===== src/rtl/cdb_arb.sv =====
// -----------------------------------------------------------------------------
// cdb_arb : round-robin arbiter for the common data bus (CDB)
//
// Chooses one completed execution-unit result per cycle. The chosen result is
// registered and then broadcast to the reservation stations, the ROB and the
// register file.
//
// Ports
//   clk, rst_n     clock and asynchronous active-low reset
//   flush          ROB flush: blocks this cycle's grant and drops the next cdb_wr
//   req            per-EXU result valid (held until granted)
//   req_tag        flattened per-EXU tags        (EXU k: [k*TAG_W +: TAG_W])
//   req_inst_id    flattened per-EXU ROB indices (EXU k: [k*ROB_PTR_W +: ROB_PTR_W])
//   req_wdata      flattened per-EXU result data (EXU k: [k*DATA_W +: DATA_W])
//   gnt            one-hot combinational grant
//   cdb_wr         broadcast valid (registered, one cycle after the grant)
//   cdb_tag        broadcast tag
//   cdb_inst_id    broadcast ROB index
//   cdb_wdata      broadcast data
//   cdb_src        index of the EXU that owns the current broadcast
//   err_tag0       sticky flag: a granted request carried the reserved tag 0
// -----------------------------------------------------------------------------
module cdb_arb #(
   parameter int unsigned N_REQ     = 4,
   parameter int unsigned TAG_W     = 4,
   parameter int unsigned ROB_PTR_W = 4,
   parameter int unsigned DATA_W    = 32,
   parameter int unsigned IDX_W     = $clog2(N_REQ)
) (
   input  logic                       clk,
   input  logic                       rst_n,
   input  logic                       flush,
   input  logic [N_REQ-1:0]           req,
   input  logic [N_REQ*TAG_W-1:0]     req_tag,
   input  logic [N_REQ*ROB_PTR_W-1:0] req_inst_id,
   input  logic [N_REQ*DATA_W-1:0]    req_wdata,
   output logic [N_REQ-1:0]           gnt,
   output logic                       cdb_wr,
   output logic [TAG_W-1:0]           cdb_tag,
   output logic [ROB_PTR_W-1:0]       cdb_inst_id,
   output logic [DATA_W-1:0]          cdb_wdata,
   output logic [IDX_W-1:0]           cdb_src,
   output logic                       err_tag0
);

   logic [IDX_W-1:0]     rr_ptr_q, rr_ptr_d;
   logic                 cdb_wr_q;
   logic [TAG_W-1:0]     cdb_tag_q, cdb_tag_d;
   logic [ROB_PTR_W-1:0] cdb_inst_id_q, cdb_inst_id_d;
   logic [DATA_W-1:0]    cdb_wdata_q, cdb_wdata_d;
   logic [IDX_W-1:0]     cdb_src_q;
   logic                 err_tag0_q;

   logic                 found;
   logic [IDX_W-1:0]     win;
   logic [IDX_W-1:0]     cand;
   logic [IDX_W:0]       sum;

   // Search starting at rr_ptr, wrapping explicitly so N_REQ need not be a
   // power of two. One extra bit in sum holds rr_ptr+i before the wrap.
   always_comb begin
      found = 1'b0;
      win   = '0;
      cand  = '0;
      sum   = '0;
      if (!flush) begin
         for (int unsigned i = 0; i < N_REQ; i++) begin
            sum = {1'b0, rr_ptr_q} + (IDX_W+1)'(i);
            if (sum >= (IDX_W+1)'(N_REQ)) begin
               sum = sum - (IDX_W+1)'(N_REQ);
            end
            cand = sum[IDX_W-1:0];
            if (!found && req[cand]) begin
               found = 1'b1;
               win   = cand;
            end
         end
      end
   end

   // Grant decode and payload mux for the winning lane.
   always_comb begin
      gnt           = '0;
      cdb_tag_d     = cdb_tag_q;
      cdb_inst_id_d = cdb_inst_id_q;
      cdb_wdata_d   = cdb_wdata_q;
      for (int unsigned k = 0; k < N_REQ; k++) begin
         if (found && (win == IDX_W'(k))) begin
            gnt[k]        = 1'b1;
            cdb_tag_d     = req_tag[k*TAG_W +: TAG_W];
            cdb_inst_id_d = req_inst_id[k*ROB_PTR_W +: ROB_PTR_W];
            cdb_wdata_d   = req_wdata[k*DATA_W +: DATA_W];
         end
      end
   end

   always_comb begin
      rr_ptr_d = rr_ptr_q;
      if (found) begin
         rr_ptr_d = (win == IDX_W'(N_REQ-1)) ? '0 : win + 1'b1;
      end
   end

   always_ff @(posedge clk or negedge rst_n) begin
      if (!rst_n) begin
         rr_ptr_q      <= '0;
         cdb_wr_q      <= 1'b0;
         cdb_tag_q     <= '0;
         cdb_inst_id_q <= '0;
         cdb_wdata_q   <= '0;
         cdb_src_q     <= '0;
         err_tag0_q    <= 1'b0;
      end else begin
         rr_ptr_q      <= rr_ptr_d;
         cdb_wr_q      <= found;
         cdb_tag_q     <= cdb_tag_d;
         cdb_inst_id_q <= cdb_inst_id_d;
         cdb_wdata_q   <= cdb_wdata_d;
         if (found) begin
            cdb_src_q <= win;
         end
         if (found && (cdb_tag_d == '0)) begin
            err_tag0_q <= 1'b1;
         end
      end
   end

   assign cdb_wr      = cdb_wr_q;
   assign cdb_tag     = cdb_tag_q;
   assign cdb_inst_id = cdb_inst_id_q;
   assign cdb_wdata   = cdb_wdata_q;
   assign cdb_src     = cdb_src_q;
   assign err_tag0    = err_tag0_q;

endmodule


===== config.mk =====
export PLATFORM = ihp-sg13g2
export DESIGN_NAME = cdb_arb
export DESIGN_NICKNAME = d
export VERILOG_FILES = /design/src/rtl/cdb_arb.sv
export SDC_FILE = /design/constraint.sdc
export NUM_CORES = 1
export LEC_CHECK = 0
export ABC_AREA = 1
export CORE_MARGIN = 20
export CORE_UTILIZATION = 64
export DETAILED_ROUTE_END_ITERATION = 8
export DONT_BUFFER_PORTS = 1
export PLACE_DENSITY_LB_ADDON = 0.1
export SLEW_MARGIN = 20
export SYNTH_ARGS = -nofsm -noshare
export SYNTH_HDL_FRONTEND = slang
export SYNTH_SLANG_ARGS = --single-unit
export TNS_END_PERCENT = 1

===== constraint.sdc =====
create_clock -name clk -period 1.9 [get_ports clk]
set_clock_uncertainty 0.1 [all_clocks]
set_input_delay 0.475 -clock clk [delete_from_list [all_inputs] [get_ports clk]]
set_output_delay 0.475 -clock clk [all_outputs]
set_load 0.01 [all_outputs]

Word-level counts from Yosys, hierarchy flattened
Cells that the tools add are included.
W data, S select, Z words.
{"block": "totals", "register_bits": 46, "in_bits": 167, "out_inout_bits": 48, "elab_cells": 86}
{"block": "op_classes", "addsub": 8, "order_cmp": 8, "eq_ne": 3, "muxes": 46, "n_reduce_logical": 14}
{"op": "$mux W32", "n": 4}
{"op": "$mux W4", "n": 8}
{"op": "$mux W2", "n": 14}
{"op": "$mux W1", "n": 16}
{"op": "$lt A2 B3 Y1 const B", "n": 4}
{"op": "$ge A3 B3 Y1 const B", "n": 3}
{"op": "$bmux W1 S2", "n": 4}
{"op": "$logic_and A1 B1 Y1", "n": 8}
{"op": "$sub A2 B1 Y2 const B", "n": 4}
{"op": "$add A2 B2 Y3 const B", "n": 2}
{"op": "$eq A2 B2 Y1 const B", "n": 2}
{"op": "$logic_not A4 Y1", "n": 1}
{"op": "$reduce_bool A4 Y1", "n": 1}
{"op": "$add A2 B1 Y3 const B", "n": 1}
{"op": "$ge A2 B3 Y1 const B", "n": 1}
{"op": "$logic_not A1 Y1", "n": 3}
{"op": "$add A2 B1 Y2 const B", "n": 1}
{"op": "$eq A2 B1 Y1 const B", "n": 1}
{"op": "$logic_not A2 Y1", "n": 1}

Depth between registers and ports, before layout
Gate-level depths: netlist (run 1).
{"block": "logic_depth", "ltp_word": 27, "depth_mapped": 18, "ltp_nobuf": 17}

Worst setup path after synthesis (run 1)
OpenSTA, ideal clock, no wires.
{"block": "synth_timing", "path_type": "input to output", "start": "input port req[3]", "end": "output port gnt[2]", "t_arrival_ns": 1.326, "t_required_ns": 1.325, "path_slack_ns": -0.001, "path_stages": 12, "path_buffers": 3, "cell_sequence": "inv_1 > nand2_1 > nand2_1 > nor2_2 > nor2_2 > nand3_1 > nand3_1 > nand2_2 > nor2_2 > buf_8 > buf_8 > buf_4"}
{"block": "synth_via", "elab_chain_cells": 19, "elab_cells_between_ends": 30, "cone_classes": "eq/ne (1); mux (22); reduce/logical (7)"}
{"item": "start: declaration", "line_no": "33", "rtl": "input logic [N_REQ-1:0] req,"}
{"item": "$bmux W1 S2", "line_no": "73", "rtl": "if (!found && req[cand]) begin"}
{"item": "$mux W1 (implied by the code)", "line_no": "73"}
{"item": "$mux W1", "line_no": "73"}
{"item": "$mux W1", "line_no": "66", "rtl": "if (!flush) begin"}
{"item": "$logic_not A1 Y1", "line_no": "73"}
{"item": "$logic_and A1 B1 Y1", "line_no": "73"}
{"item": "$mux W1", "line_no": "73"}
{"item": "$mux W1", "line_no": "66"}
{"item": "(+3 left out)"}
{"item": "$mux W1", "line_no": "66"}
{"item": "$logic_not A1 Y1", "line_no": "73"}
{"item": "$logic_and A1 B1 Y1", "line_no": "73"}
{"item": "$mux W2", "line_no": "73"}
{"item": "$mux W2", "line_no": "66"}
{"item": "$eq A2 B2 Y1", "line_no": "88", "rtl": "if (found && (win == IDX_W'(k))) begin"}
{"item": "$logic_and A1 B1 Y1 *", "line_no": "88"}
{"item": "$mux W1 *", "line_no": "88"}
{"item": "end: declaration", "line_no": "37", "rtl": "output logic [N_REQ-1:0] gnt,"}
Mark *: on every way between the ends. The rest lies on a longest branch, timed or not. The select of a mux whose other input is x is not followed.

Worst setup path in the final report (run 1)
{"block": "layout_timing", "start": "register rr_ptr_q[0]", "end": "output port gnt[3]"}
{"block": "layout_via", "elab_chain_cells": 22, "elab_cells_between_ends": 49, "cone_classes": "add/sub (7); order compare (4); eq/ne (1); mux (30); reduce/logical (7)"}
{"item": "start: declaration", "line_no": "46", "rtl": "logic [IDX_W-1:0] rr_ptr_q, rr_ptr_d;"}
{"item": "start signal: assignment", "line_no": "114", "rtl": "rr_ptr_q <= rr_ptr_d;"}
{"item": "$ge A2 B3 Y1 or $sub A2 B1 Y2 (tied branches)", "line_no": "69, 70"}
{"item": "$mux W2", "line_no": "69", "rtl": "if (sum >= (IDX_W+1)'(N_REQ)) begin"}
{"item": "$mux W2", "line_no": "66"}
{"item": "$bmux W1 S2", "line_no": "73"}
{"item": "$mux W1 (implied by the code)", "line_no": "73"}
{"item": "$mux W1", "line_no": "73"}
{"item": "$mux W1", "line_no": "66"}
{"item": "$logic_not A1 Y1", "line_no": "73"}
{"item": "(+6 left out)"}
{"item": "$mux W1", "line_no": "66"}
{"item": "$logic_not A1 Y1", "line_no": "73"}
{"item": "$logic_and A1 B1 Y1", "line_no": "73"}
{"item": "$mux W2", "line_no": "73"}
{"item": "$mux W2", "line_no": "66"}
{"item": "$eq A2 B2 Y1", "line_no": "88"}
{"item": "$logic_and A1 B1 Y1 *", "line_no": "88"}
{"item": "$mux W1 *", "line_no": "88"}
Marked as above.

==> results of run 1 <==
## synth_stat cells
library cell     count  share of area [%]
sg13g2_buf_16        5                3.5
sg13g2_buf_2         7               0.99
sg13g2_buf_1         9                1.0
sg13g2_dfrbpq_1     46                 35
sg13g2_inv_4         1               0.17
sg13g2_nand4_1       4               0.68
sg13g2_nand2_1     109                 12
sg13g2_xor2_1        1               0.23
sg13g2_buf_4         8                1.8
sg13g2_nor2_1       49                5.6
sg13g2_a21oi_1      47                6.7
sg13g2_and2_1        1               0.14
sg13g2_inv_1        18                1.5
sg13g2_nor2_2        6                1.0
sg13g2_nand3_1       8                1.1
sg13g2_buf_8         9                3.3
sg13g2_nor2b_1       1               0.14
sg13g2_inv_2         1               0.11
sg13g2_nor2b_2       1               0.20
sg13g2_xnor2_1       1               0.23
sg13g2_o21ai_1     112                 16
sg13g2_nand2_2       8                1.4
sg13g2_a21oi_2       3               0.68
sg13g2_nand2b_1     43                6.1
## tightest hold or removal path, stage by stage, from the launching register on
cell and delay [ns]:
sg13g2_dfrbpq_1 0.21, sg13g2_inv_1 0.04, sg13g2_nand2_1 0.04
## stage by stage
step | std cells | utilization [%] | cell area [um^2] | setup slack, ns | hold WS [ns]
3_5_place_dp | 540 | 68.8 | 6490 | -0.0951 | 0.218
4_1_cts | 560 | 71.6 | 6750 | -0.0229 | 0.231
6_report | 564 | 73.2 | 6900 | -0.0977 | 0.222
5_1_grt | 564 | 73.2 | 6900 | -0.226 | 0.228
2_1_floorplan | 498 | - | 6400 | 0.00444 | 0.188
3_3_place_gp | 540 | 68.8 | 6490 | -0.0176 | 0.213
## path summary, 6_finish.rpt
kind / from / endpoint / cells after the start / slack [ns]
setup / recovery: rr_ptr_q[0] / gnt[3] / 10 / -0.1
hold / removal: err_tag0 / err_tag0 / 2 / 0.22
setup reg to reg: rr_ptr_q[0] / cdb_wdata[12] / 14 / -0.01
hold reg to reg: err_tag0 / err_tag0 / 2 / 0.22
max in group asynchronous: rst_n / cdb_wdata[15] / 0 / 1.41
min in group asynchronous: rst_n / cdb_wdata[27] / 0 / 0.24
## cells by family after synthesis
logic type	share of synthesized area, %
AND/OR/NAND/NOR	28.7
AO/OA/AOI/OAI	23.2
buffers and inverters	12.5
flip-flops	35.2
XOR/XNOR	0.453
## registers in the layout, summed over array words and instances (netlist names)
register,cells
cdb_wdata,32
cdb_inst_id,4
cdb_tag,4
cdb_src,2
rr_ptr_q,2
cdb_wr,1
err_tag0,1
## final cells by class
| type | instances | area, um^2 |
|---|---|---|
| clock inverters | 2 | 10.9 |
| flip-flops and latches | 46 | 2260 |
| fillers | 478 | 2530 |
| multi-input cells | 394 | 3400 |
| repair buffers | 93 | 982 |
| inverters | 20 | 122 |
| clock buffers | 9 | 131 |
## routing by layer
layer	vias to the layer above	track usage [%]	part of all wire, %
Metal4	2	0.549	4.8
Metal5	-	0	0.042
Metal2	1579	26.7	48
Metal3	141	18.1	47
Metal1	1807	-	-
## timing repair
action | 4_1_cts | 5_1_grt
gates resized for setup | 13 | 28
pin swaps | 8 | 11
setup buffers | 9 | 5
setup endpoints to repair | 12 | 45
==> metrics, run 1 <==
Fin. Hold Viols 0; clock latency reported for the late side of the worst-skew pair 0.23 ns; Net Count, Synth ~670; worst rel slew slack 93.5%; number of maximum-capacitance violations 0; core area 9430 um^2; Tap Count 0; min cycle time layout between 1.5 and 2 ns; arrival time at the worst endpoint about 1.4 ns; Die Ht between 100 and 150 um; total Metal3 wirelength after detailed routing approximately 7900 um; overall die width 140 um; Syn Std Cell Area 6400 um^2; synthesized netlist cell count between 400 and 500; CTS Hold Bufs 0; status finished with violations; # rows 25; violations in the final reports setup timing; Max Clk Rate ~500 MHz; sum of net half-perimeters after detailed placement approximately 14000 um; Distinct cells, synth 24; maximum fanout count along the critical path 8; routed wirelength normalized by instance count ~30 um; Setup Total Neg Slack -0.286 ns; share of synthesized area occupied by flip-flops and latches between 30% and 40%; Yosys warning count 1; synthesized area per cell roughly 13 um^2; first-pass iteration count of the detailed router 4; overall routing resource usage between 10% and 20%; flip-flop and latch count after synthesis 46; Via-to-Cell Ratio ~6.3; Critical path buffers and inverters 4; Nets 731; total die area approximately 20000 um^2; detailed-route via count 3529; family with the most delay on the worst path simple AND/OR/NAND/NOR gates; Inserted Diodes 0; unrepaired setup endpoints after global routing yes; maximum number of pins on one net before global-route repair 47; initial standard-cell utilization of the core about two thirds; CTS Sinks 46; first-pass GRT wire length between 20000 and 25000 um; clock-pin slew of the registers on the worst-case setup and hold paths 0.05 ns; Metal4 routed wirelength just over 800 um; DRT iter0 DRCs about 220; relative area change from synthesis to final layout 7.79%; Critical Path, Cell by Cell xnor2_1 > nor2_2 > nor2_2 > nand3_1 > nand3_1 > buf_4 > buf_1 > nand2_2 > inv_4 > buf_8; DRC errors left 0; max-fanout violation count 0; deepest clock path buffer count 2; GRT overflow 0; delay of the slowest cell on the worst path around 0.26 ns; Worst Path Required 1.32 ns; kind of end point of the critical path output port; final setup violating endpoints 5; startpoint type of the worst setup path flip-flop; part of the cycle the worst path needs 105%; Slowest cell on crit path sg13g2_dfrbpq_2; min setup slack post-route -0.0977 ns; number of global-route vias before repair between 3000 and 4000; buffers added on ports 0; H-tree depth 3; commonest cells after routing, fill and taps aside sg13g2_o21ai_1 (112), sg13g2_nand2_1 (101), sg13g2_buf_1 (53); WL Metal2 ~8000 um; type of the setup path with the least slack flip-flop to output port; initial antenna violation count 0; Routed Wire Length 16800 um; Ports 215; total clock buffers created by CTS 9; path type of the worst min-delay path flip-flop to flip-flop; CTS tree built; residual antenna-violating net count after detailed routing 0; most common cell after layout, fill and taps aside sg13g2_o21ai_1; proportion of layout cells with a drive suffix above 1 between 15 and 20%; root buffer cell sg13g2_buf_4; Worst Max-Slew Pin Slew approximately 0.16 ns; number of pins exceeding their max-slew limit in the final report 0; Final GP Congestion ~0.64
Power of run 1 is left out: the tool's default activity adds up to more than one toggle a clock period on the data nets, which glitch-free logic cannot reach.
==> run 2: changes to the inputs <==
Settings changed: PLACE_DENSITY set to 0.94, PLACE_DENSITY_LB_ADDON 0.1 to not set, TNS_END_PERCENT 1 to not set.
==> metrics, run 2 (synthesis gave the netlist of run 1 again) <==
initial antenna violation count 0; Worst Path Required about 1.3 ns; Critical path buffers and inverters 3; Routed Wire Length 18700 um; clock-pin slew of the registers on the worst-case setup and hold paths ~0.050 ns; arrival time at the worst endpoint around 1.5 ns; overall routing resource usage between 10 and 15%; number of pins exceeding their max-slew limit in the final report 0; startpoint type of the worst setup path flip-flop; Tap Count 0; max-fanout violation count 0; family with the most delay on the worst path simple AND/OR/NAND/NOR gates; CTS Sinks 46; Via-to-Cell Ratio 6.83; sum of net half-perimeters after detailed placement 14800 um; Critical Path, Cell by Cell buf_8 > nand2_1 > nand2_2 > nor2_2 > nor2_2 > nand3_1 > nand3_1 > buf_2 > nand2_2 > nor2_2 > buf_8; overall die width 140 um; Inserted Diodes 0; Nets about 740; DRT iter0 DRCs between 400 and 500; path type of the worst min-delay path flip-flop to flip-flop; final setup violating endpoints 36; delay of the slowest cell on the worst path ~0.25 ns; violations in the final reports setup timing; Ports 215; min cycle time layout ~2.0 ns; number of maximum-capacitance violations 0; relative area change from synthesis to final layout 13.6%; part of the cycle the worst path needs 107%; status finished with violations; flip-flop count of the largest register, all copies and words added 32; residual antenna-violating net count after detailed routing 0; Die Ht about 140 um; min setup slack post-route -0.133 ns; type of the setup path with the least slack flip-flop to output port; commonest cells after routing, fill and taps aside sg13g2_o21ai_1 (112), sg13g2_nand2_1 (101), sg13g2_buf_1 (50); CTS tree built; Fin. Hold Viols 0; proportion of layout cells with a drive suffix above 1 17.5%; core area roughly 9400 um^2; # rows 25; DRC errors left 0; Final GP Congestion 0.632; final design instance area without fill 7280 um^2; total clock buffers created by CTS 9; H-tree depth 3; buffers added on ports 0; first-pass GRT wire length about 26000 um; critical path's most frequent cell sg13g2_nor2_2; routed wirelength normalized by instance count roughly 33 um; placed instance area approximately 6600 um^2; clock latency reported for the late side of the worst-skew pair approximately 0.23 ns; GRT overflow 0; initial standard-cell utilization of the core approximately two thirds; worst rel slew slack slightly above 90%; unrepaired setup endpoints after global routing yes; kind of end point of the critical path output port; deepest clock path buffer count 2; total die area between 15000 and 20000 um^2; detailed-route via count approximately 4000; maximum number of pins on one net before global-route repair 47; Slowest cell on crit path sg13g2_dfrbpq_2; most common cell after layout, fill and taps aside sg13g2_o21ai_1; Max Clk Rate 492 MHz; Worst Max-Slew Pin Slew ~0.18 ns; CTS Hold Bufs 0; maximum fanout count along the critical path 8; root buffer cell sg13g2_buf_4; number of global-route vias before repair 3488; first-pass iteration count of the detailed router 5; R2R Setup Slk -0.11 ns
-- run 2: changes by cell type in the layout (fill, tap and decap cells not counted), moves of 3 or more --
cell and delta:
sg13g2_nor2_1 -3, sg13g2_buf_1 -3, sg13g2_nor2_2 +3, sg13g2_buf_8 +11, sg13g2_buf_16 +4, sg13g2_buf_4 -5
-- run 2: per-layer routing --
layer / up-vias / part of all wire [%] / wire length (um) / track usage, %
Metal5: - / 0.29 / 54 / 0
Metal3: 284 / 44 / 8160 / 18.6
Metal2: 1786 / 47 / 8860 / 30.6
Metal4: 8 / 8.8 / 1650 / 0.955
Metal1: 1824 / - / - / -
-- run 2: stage by stage --
step	util [%]	setup slack, ns	TNS, ns	std cells	hold WS (ns)
after floorplan	-	0.00444	0	498	0.188
after global placement	70.4	-0.0132	-0.0641	539	0.215
after detailed placement	70.4	-0.218	-5.62	539	0.221
after CTS	75.4	-0.0932	-0.567	572	0.235
after global routing	77.1	-0.248	-6.71	571	0.231
final	77.1	-0.133	-1.92	571	0.229
-- run 2: worst paths after layout --
path                               startpoint             to  depth (start not counted)
worst min register to register  cdb_wdata[19]  cdb_wdata[19]                          2
worst max register to register    rr_ptr_q[0]  cdb_wdata[12]                         17
worst max-delay path              rr_ptr_q[0]         gnt[2]                         11
worst min-delay path            cdb_wdata[19]  cdb_wdata[19]                          2
min in group asynchronous               rst_n  cdb_wdata[28]                          0
max in group asynchronous               rst_n   cdb_wdata[4]                          0
-- run 2: final cells by class --
class	instances	area, um^2
flip-flops and latches	46	2260
clock inverters	2	10.9
multi-input cells	394	3420
fillers	419	2160
clock buffers	9	131
inverters	20	131
repair buffers	100	1330
-- run 2: timing repair --
| action | CTS | global route |
|---|---|---|
| setup buffers | 24 | 6 |
| resized for setup | 33 | 24 |
| pin swaps | 15 | 17 |
| endpoints found under the setup margin | 45 | 45 |
-- run 2: worst min-delay path: cells and delay by family, from the launching register on --
kind               cells  cell delay, ns
DFF                    1            0.21
and+or+nand+nor        1            0.05
AOI/OAI and AO/OA      1            0.04
Power of run 2 is left out for the same reason.
==> run 3: changes to the inputs <==
Settings changed: GPL_TIMING_DRIVEN set to 0.
==> metrics, run 3 (synthesis gave the netlist of run 1 again) <==
part of the cycle the worst path needs 125%; detailed-route via count around 4200; unrepaired setup endpoints after global routing yes; total clock buffers created by CTS 9; first-pass GRT wire length between 20000 and 30000 um; root buffer cell sg13g2_buf_4; Worst Path Required between 1.5 and 2 ns; min cycle time layout approximately 2.4 ns; initial antenna violation count 0; Die Ht 140 um; violations in the final reports setup timing; residual antenna-violating net count after detailed routing 0; CTS tree built; Ports ~220; routed wirelength normalized by instance count between 30 and 40 um; relative area change from synthesis to final layout 24.7%; Slowest cell on crit path sg13g2_dfrbpq_2; min setup slack post-route -0.470 ns; Via-to-Cell Ratio between 6 and 7; Tap Count 0; type of the setup path with the least slack flip-flop to flip-flop; kind of end point of the critical path flip-flop; number of pins exceeding their max-slew limit in the final report 0; number of global-route vias before repair roughly 3700; overall routing resource usage between 10% and 20%; commonest cells after routing, fill and taps aside sg13g2_o21ai_1 (112), sg13g2_nand2_1 (98), sg13g2_buf_1 (59); initial standard-cell utilization of the core 67.9%; final setup violating endpoints 47; # rows 25; Final GP Congestion between 0.6 and 0.7; arrival time at the worst endpoint roughly 2.4 ns; first-pass iteration count of the detailed router 5; flip-flop and latch area approximately 2300 um^2; number of standard cells in the final layout excluding fillers between 600 and 700; startpoint type of the worst setup path flip-flop; number of filler cells placed in the layout 344; clock latency reported for the late side of the worst-skew pair 0.23 ns; multi-input combinational cell area roughly 3400 um^2; overall die width roughly 140 um; path type of the worst min-delay path flip-flop to flip-flop; core area approximately 9400 um^2; status finished with violations; Nets between 700 and 800; max-fanout violation count 0; proportion of layout cells with a drive suffix above 1 20.7%; Max Clk Rate ~420 MHz; maximum fanout count along the critical path 8; CTS Sinks 46; hold slack final 0.231 ns; maximum number of pins on one net before global-route repair 47; clock-pin slew of the registers on the worst-case setup and hold paths about 0.05 ns; Critical Path, Cell by Cell buf_8 > buf_16 > xor2_1 > nor2_2 > nor2_2 > nand3_1 > nand3_1 > nand2_2 > buf_2 > nor2_2 > buf_8 > buf_1 > buf_4 > buf_2 > a21oi_1 > o21ai_1 > nand2_1 > o21ai_1; sum of net half-perimeters after detailed placement approximately 15000 um; DRC errors left 0; number of maximum-capacitance violations 0; Routed Wire Length between 20000 and 25000 um; number of instances in the placed design 533; critical path's most frequent cell sg13g2_nor2_2; total die area between 15000 and 20000 um^2; fin util ~85%; GRT overflow 0; most common cell after layout, fill and taps aside sg13g2_o21ai_1; H-tree depth 3; flip-flop count of the largest register, all copies and words added 32; Fin. Hold Viols 0; DRT iter0 DRCs between 500 and 600; buffers added on ports 0; worst rel slew slack 92.4%; deepest clock path buffer count 2; Inserted Diodes 0; Worst Max-Slew Pin Slew roughly 0.19 ns; delay of the slowest cell on the worst path 0.23 ns
## run 3: cell types whose count changed in the layout (fill, tap and decap cells not counted), moves of 2 or more
cell / delta
sg13g2_buf_16: +13
sg13g2_buf_4: +12
sg13g2_buf_1: +9
sg13g2_buf_8: -7
sg13g2_buf_2: +5
sg13g2_nand2_1: -3
sg13g2_nand2_2: +3
sg13g2_nor2_1: -2
sg13g2_nor2_2: +2
## run 3: path summary, 6_finish.rpt
check,endpoint,depth (start not counted),slack (ns),from
min reg2reg,cdb_wdata[18],2,0.23,cdb_wdata[18]
min in group asynchronous,cdb_wdata[27],0,0.24,rst_n
min,cdb_wdata[18],2,0.23,cdb_wdata[18]
max in group asynchronous,cdb_wdata[8],0,1.42,rst_n
max reg2reg,cdb_wdata[20],18,-0.47,rr_ptr_q[0]
max,cdb_wdata[20],18,-0.47,rr_ptr_q[0]
## run 3: layer usage
layer   part of all wire (%)  track usage, %  vias to the layer above  routed length [um]
Metal5                 0.081               0                        -                  17
Metal4                   9.6           0.573                        2                2030
Metal3                    45            20.7                      339                9470
Metal2                    45            32.7                     1968                9590
Metal1                     -               -                     1881                   -
## run 3: repair_timing
action | 4_1_cts | 5_1_grt
gates cloned | 0 | 0
gates resized for setup | 87 | 33
hold buffers | 0 | 0
setup endpoints to repair | 45 | 46
pin swaps | 16 | 24
setup buffers | 50 | 22
## run 3: worst max-delay path, delay by kind of cell, from the launching register on
kind | cells | cell delay (ns)
buffers and inverters | 7 | 0.75
flip-flops | 1 | 0.23
AO/OA/AOI/OAI | 3 | 0.32
XOR/XNOR | 1 | 0.14
AND/OR/NAND/NOR | 7 | 0.67
## run 3: through the flow
step | setup slack, ns | area, um^2 | setup TNS, ns
2_1_floorplan | 0.00444 | 6400 | 0
3_3_place_gp | -0.118 | 6400 | -1.05
3_5_place_dp | -1.06 | 6660 | -38.13
4_1_cts | -0.249 | 7630 | -3.67
5_1_grt | -0.544 | 7990 | -18.19
6_report | -0.470 | 7990 | -14.03
## run 3: cell type report
class,instances,share of cell area [%]
flip-flops and latches,46,28.2
repair buffers,97,16.7
multi-input cells,394,43.0
clock buffers,9,1.64
plain buffers,35,8.77
inverters,20,1.52
clock inverters,2,0.136
Power of run 3 is left out for the same reason.
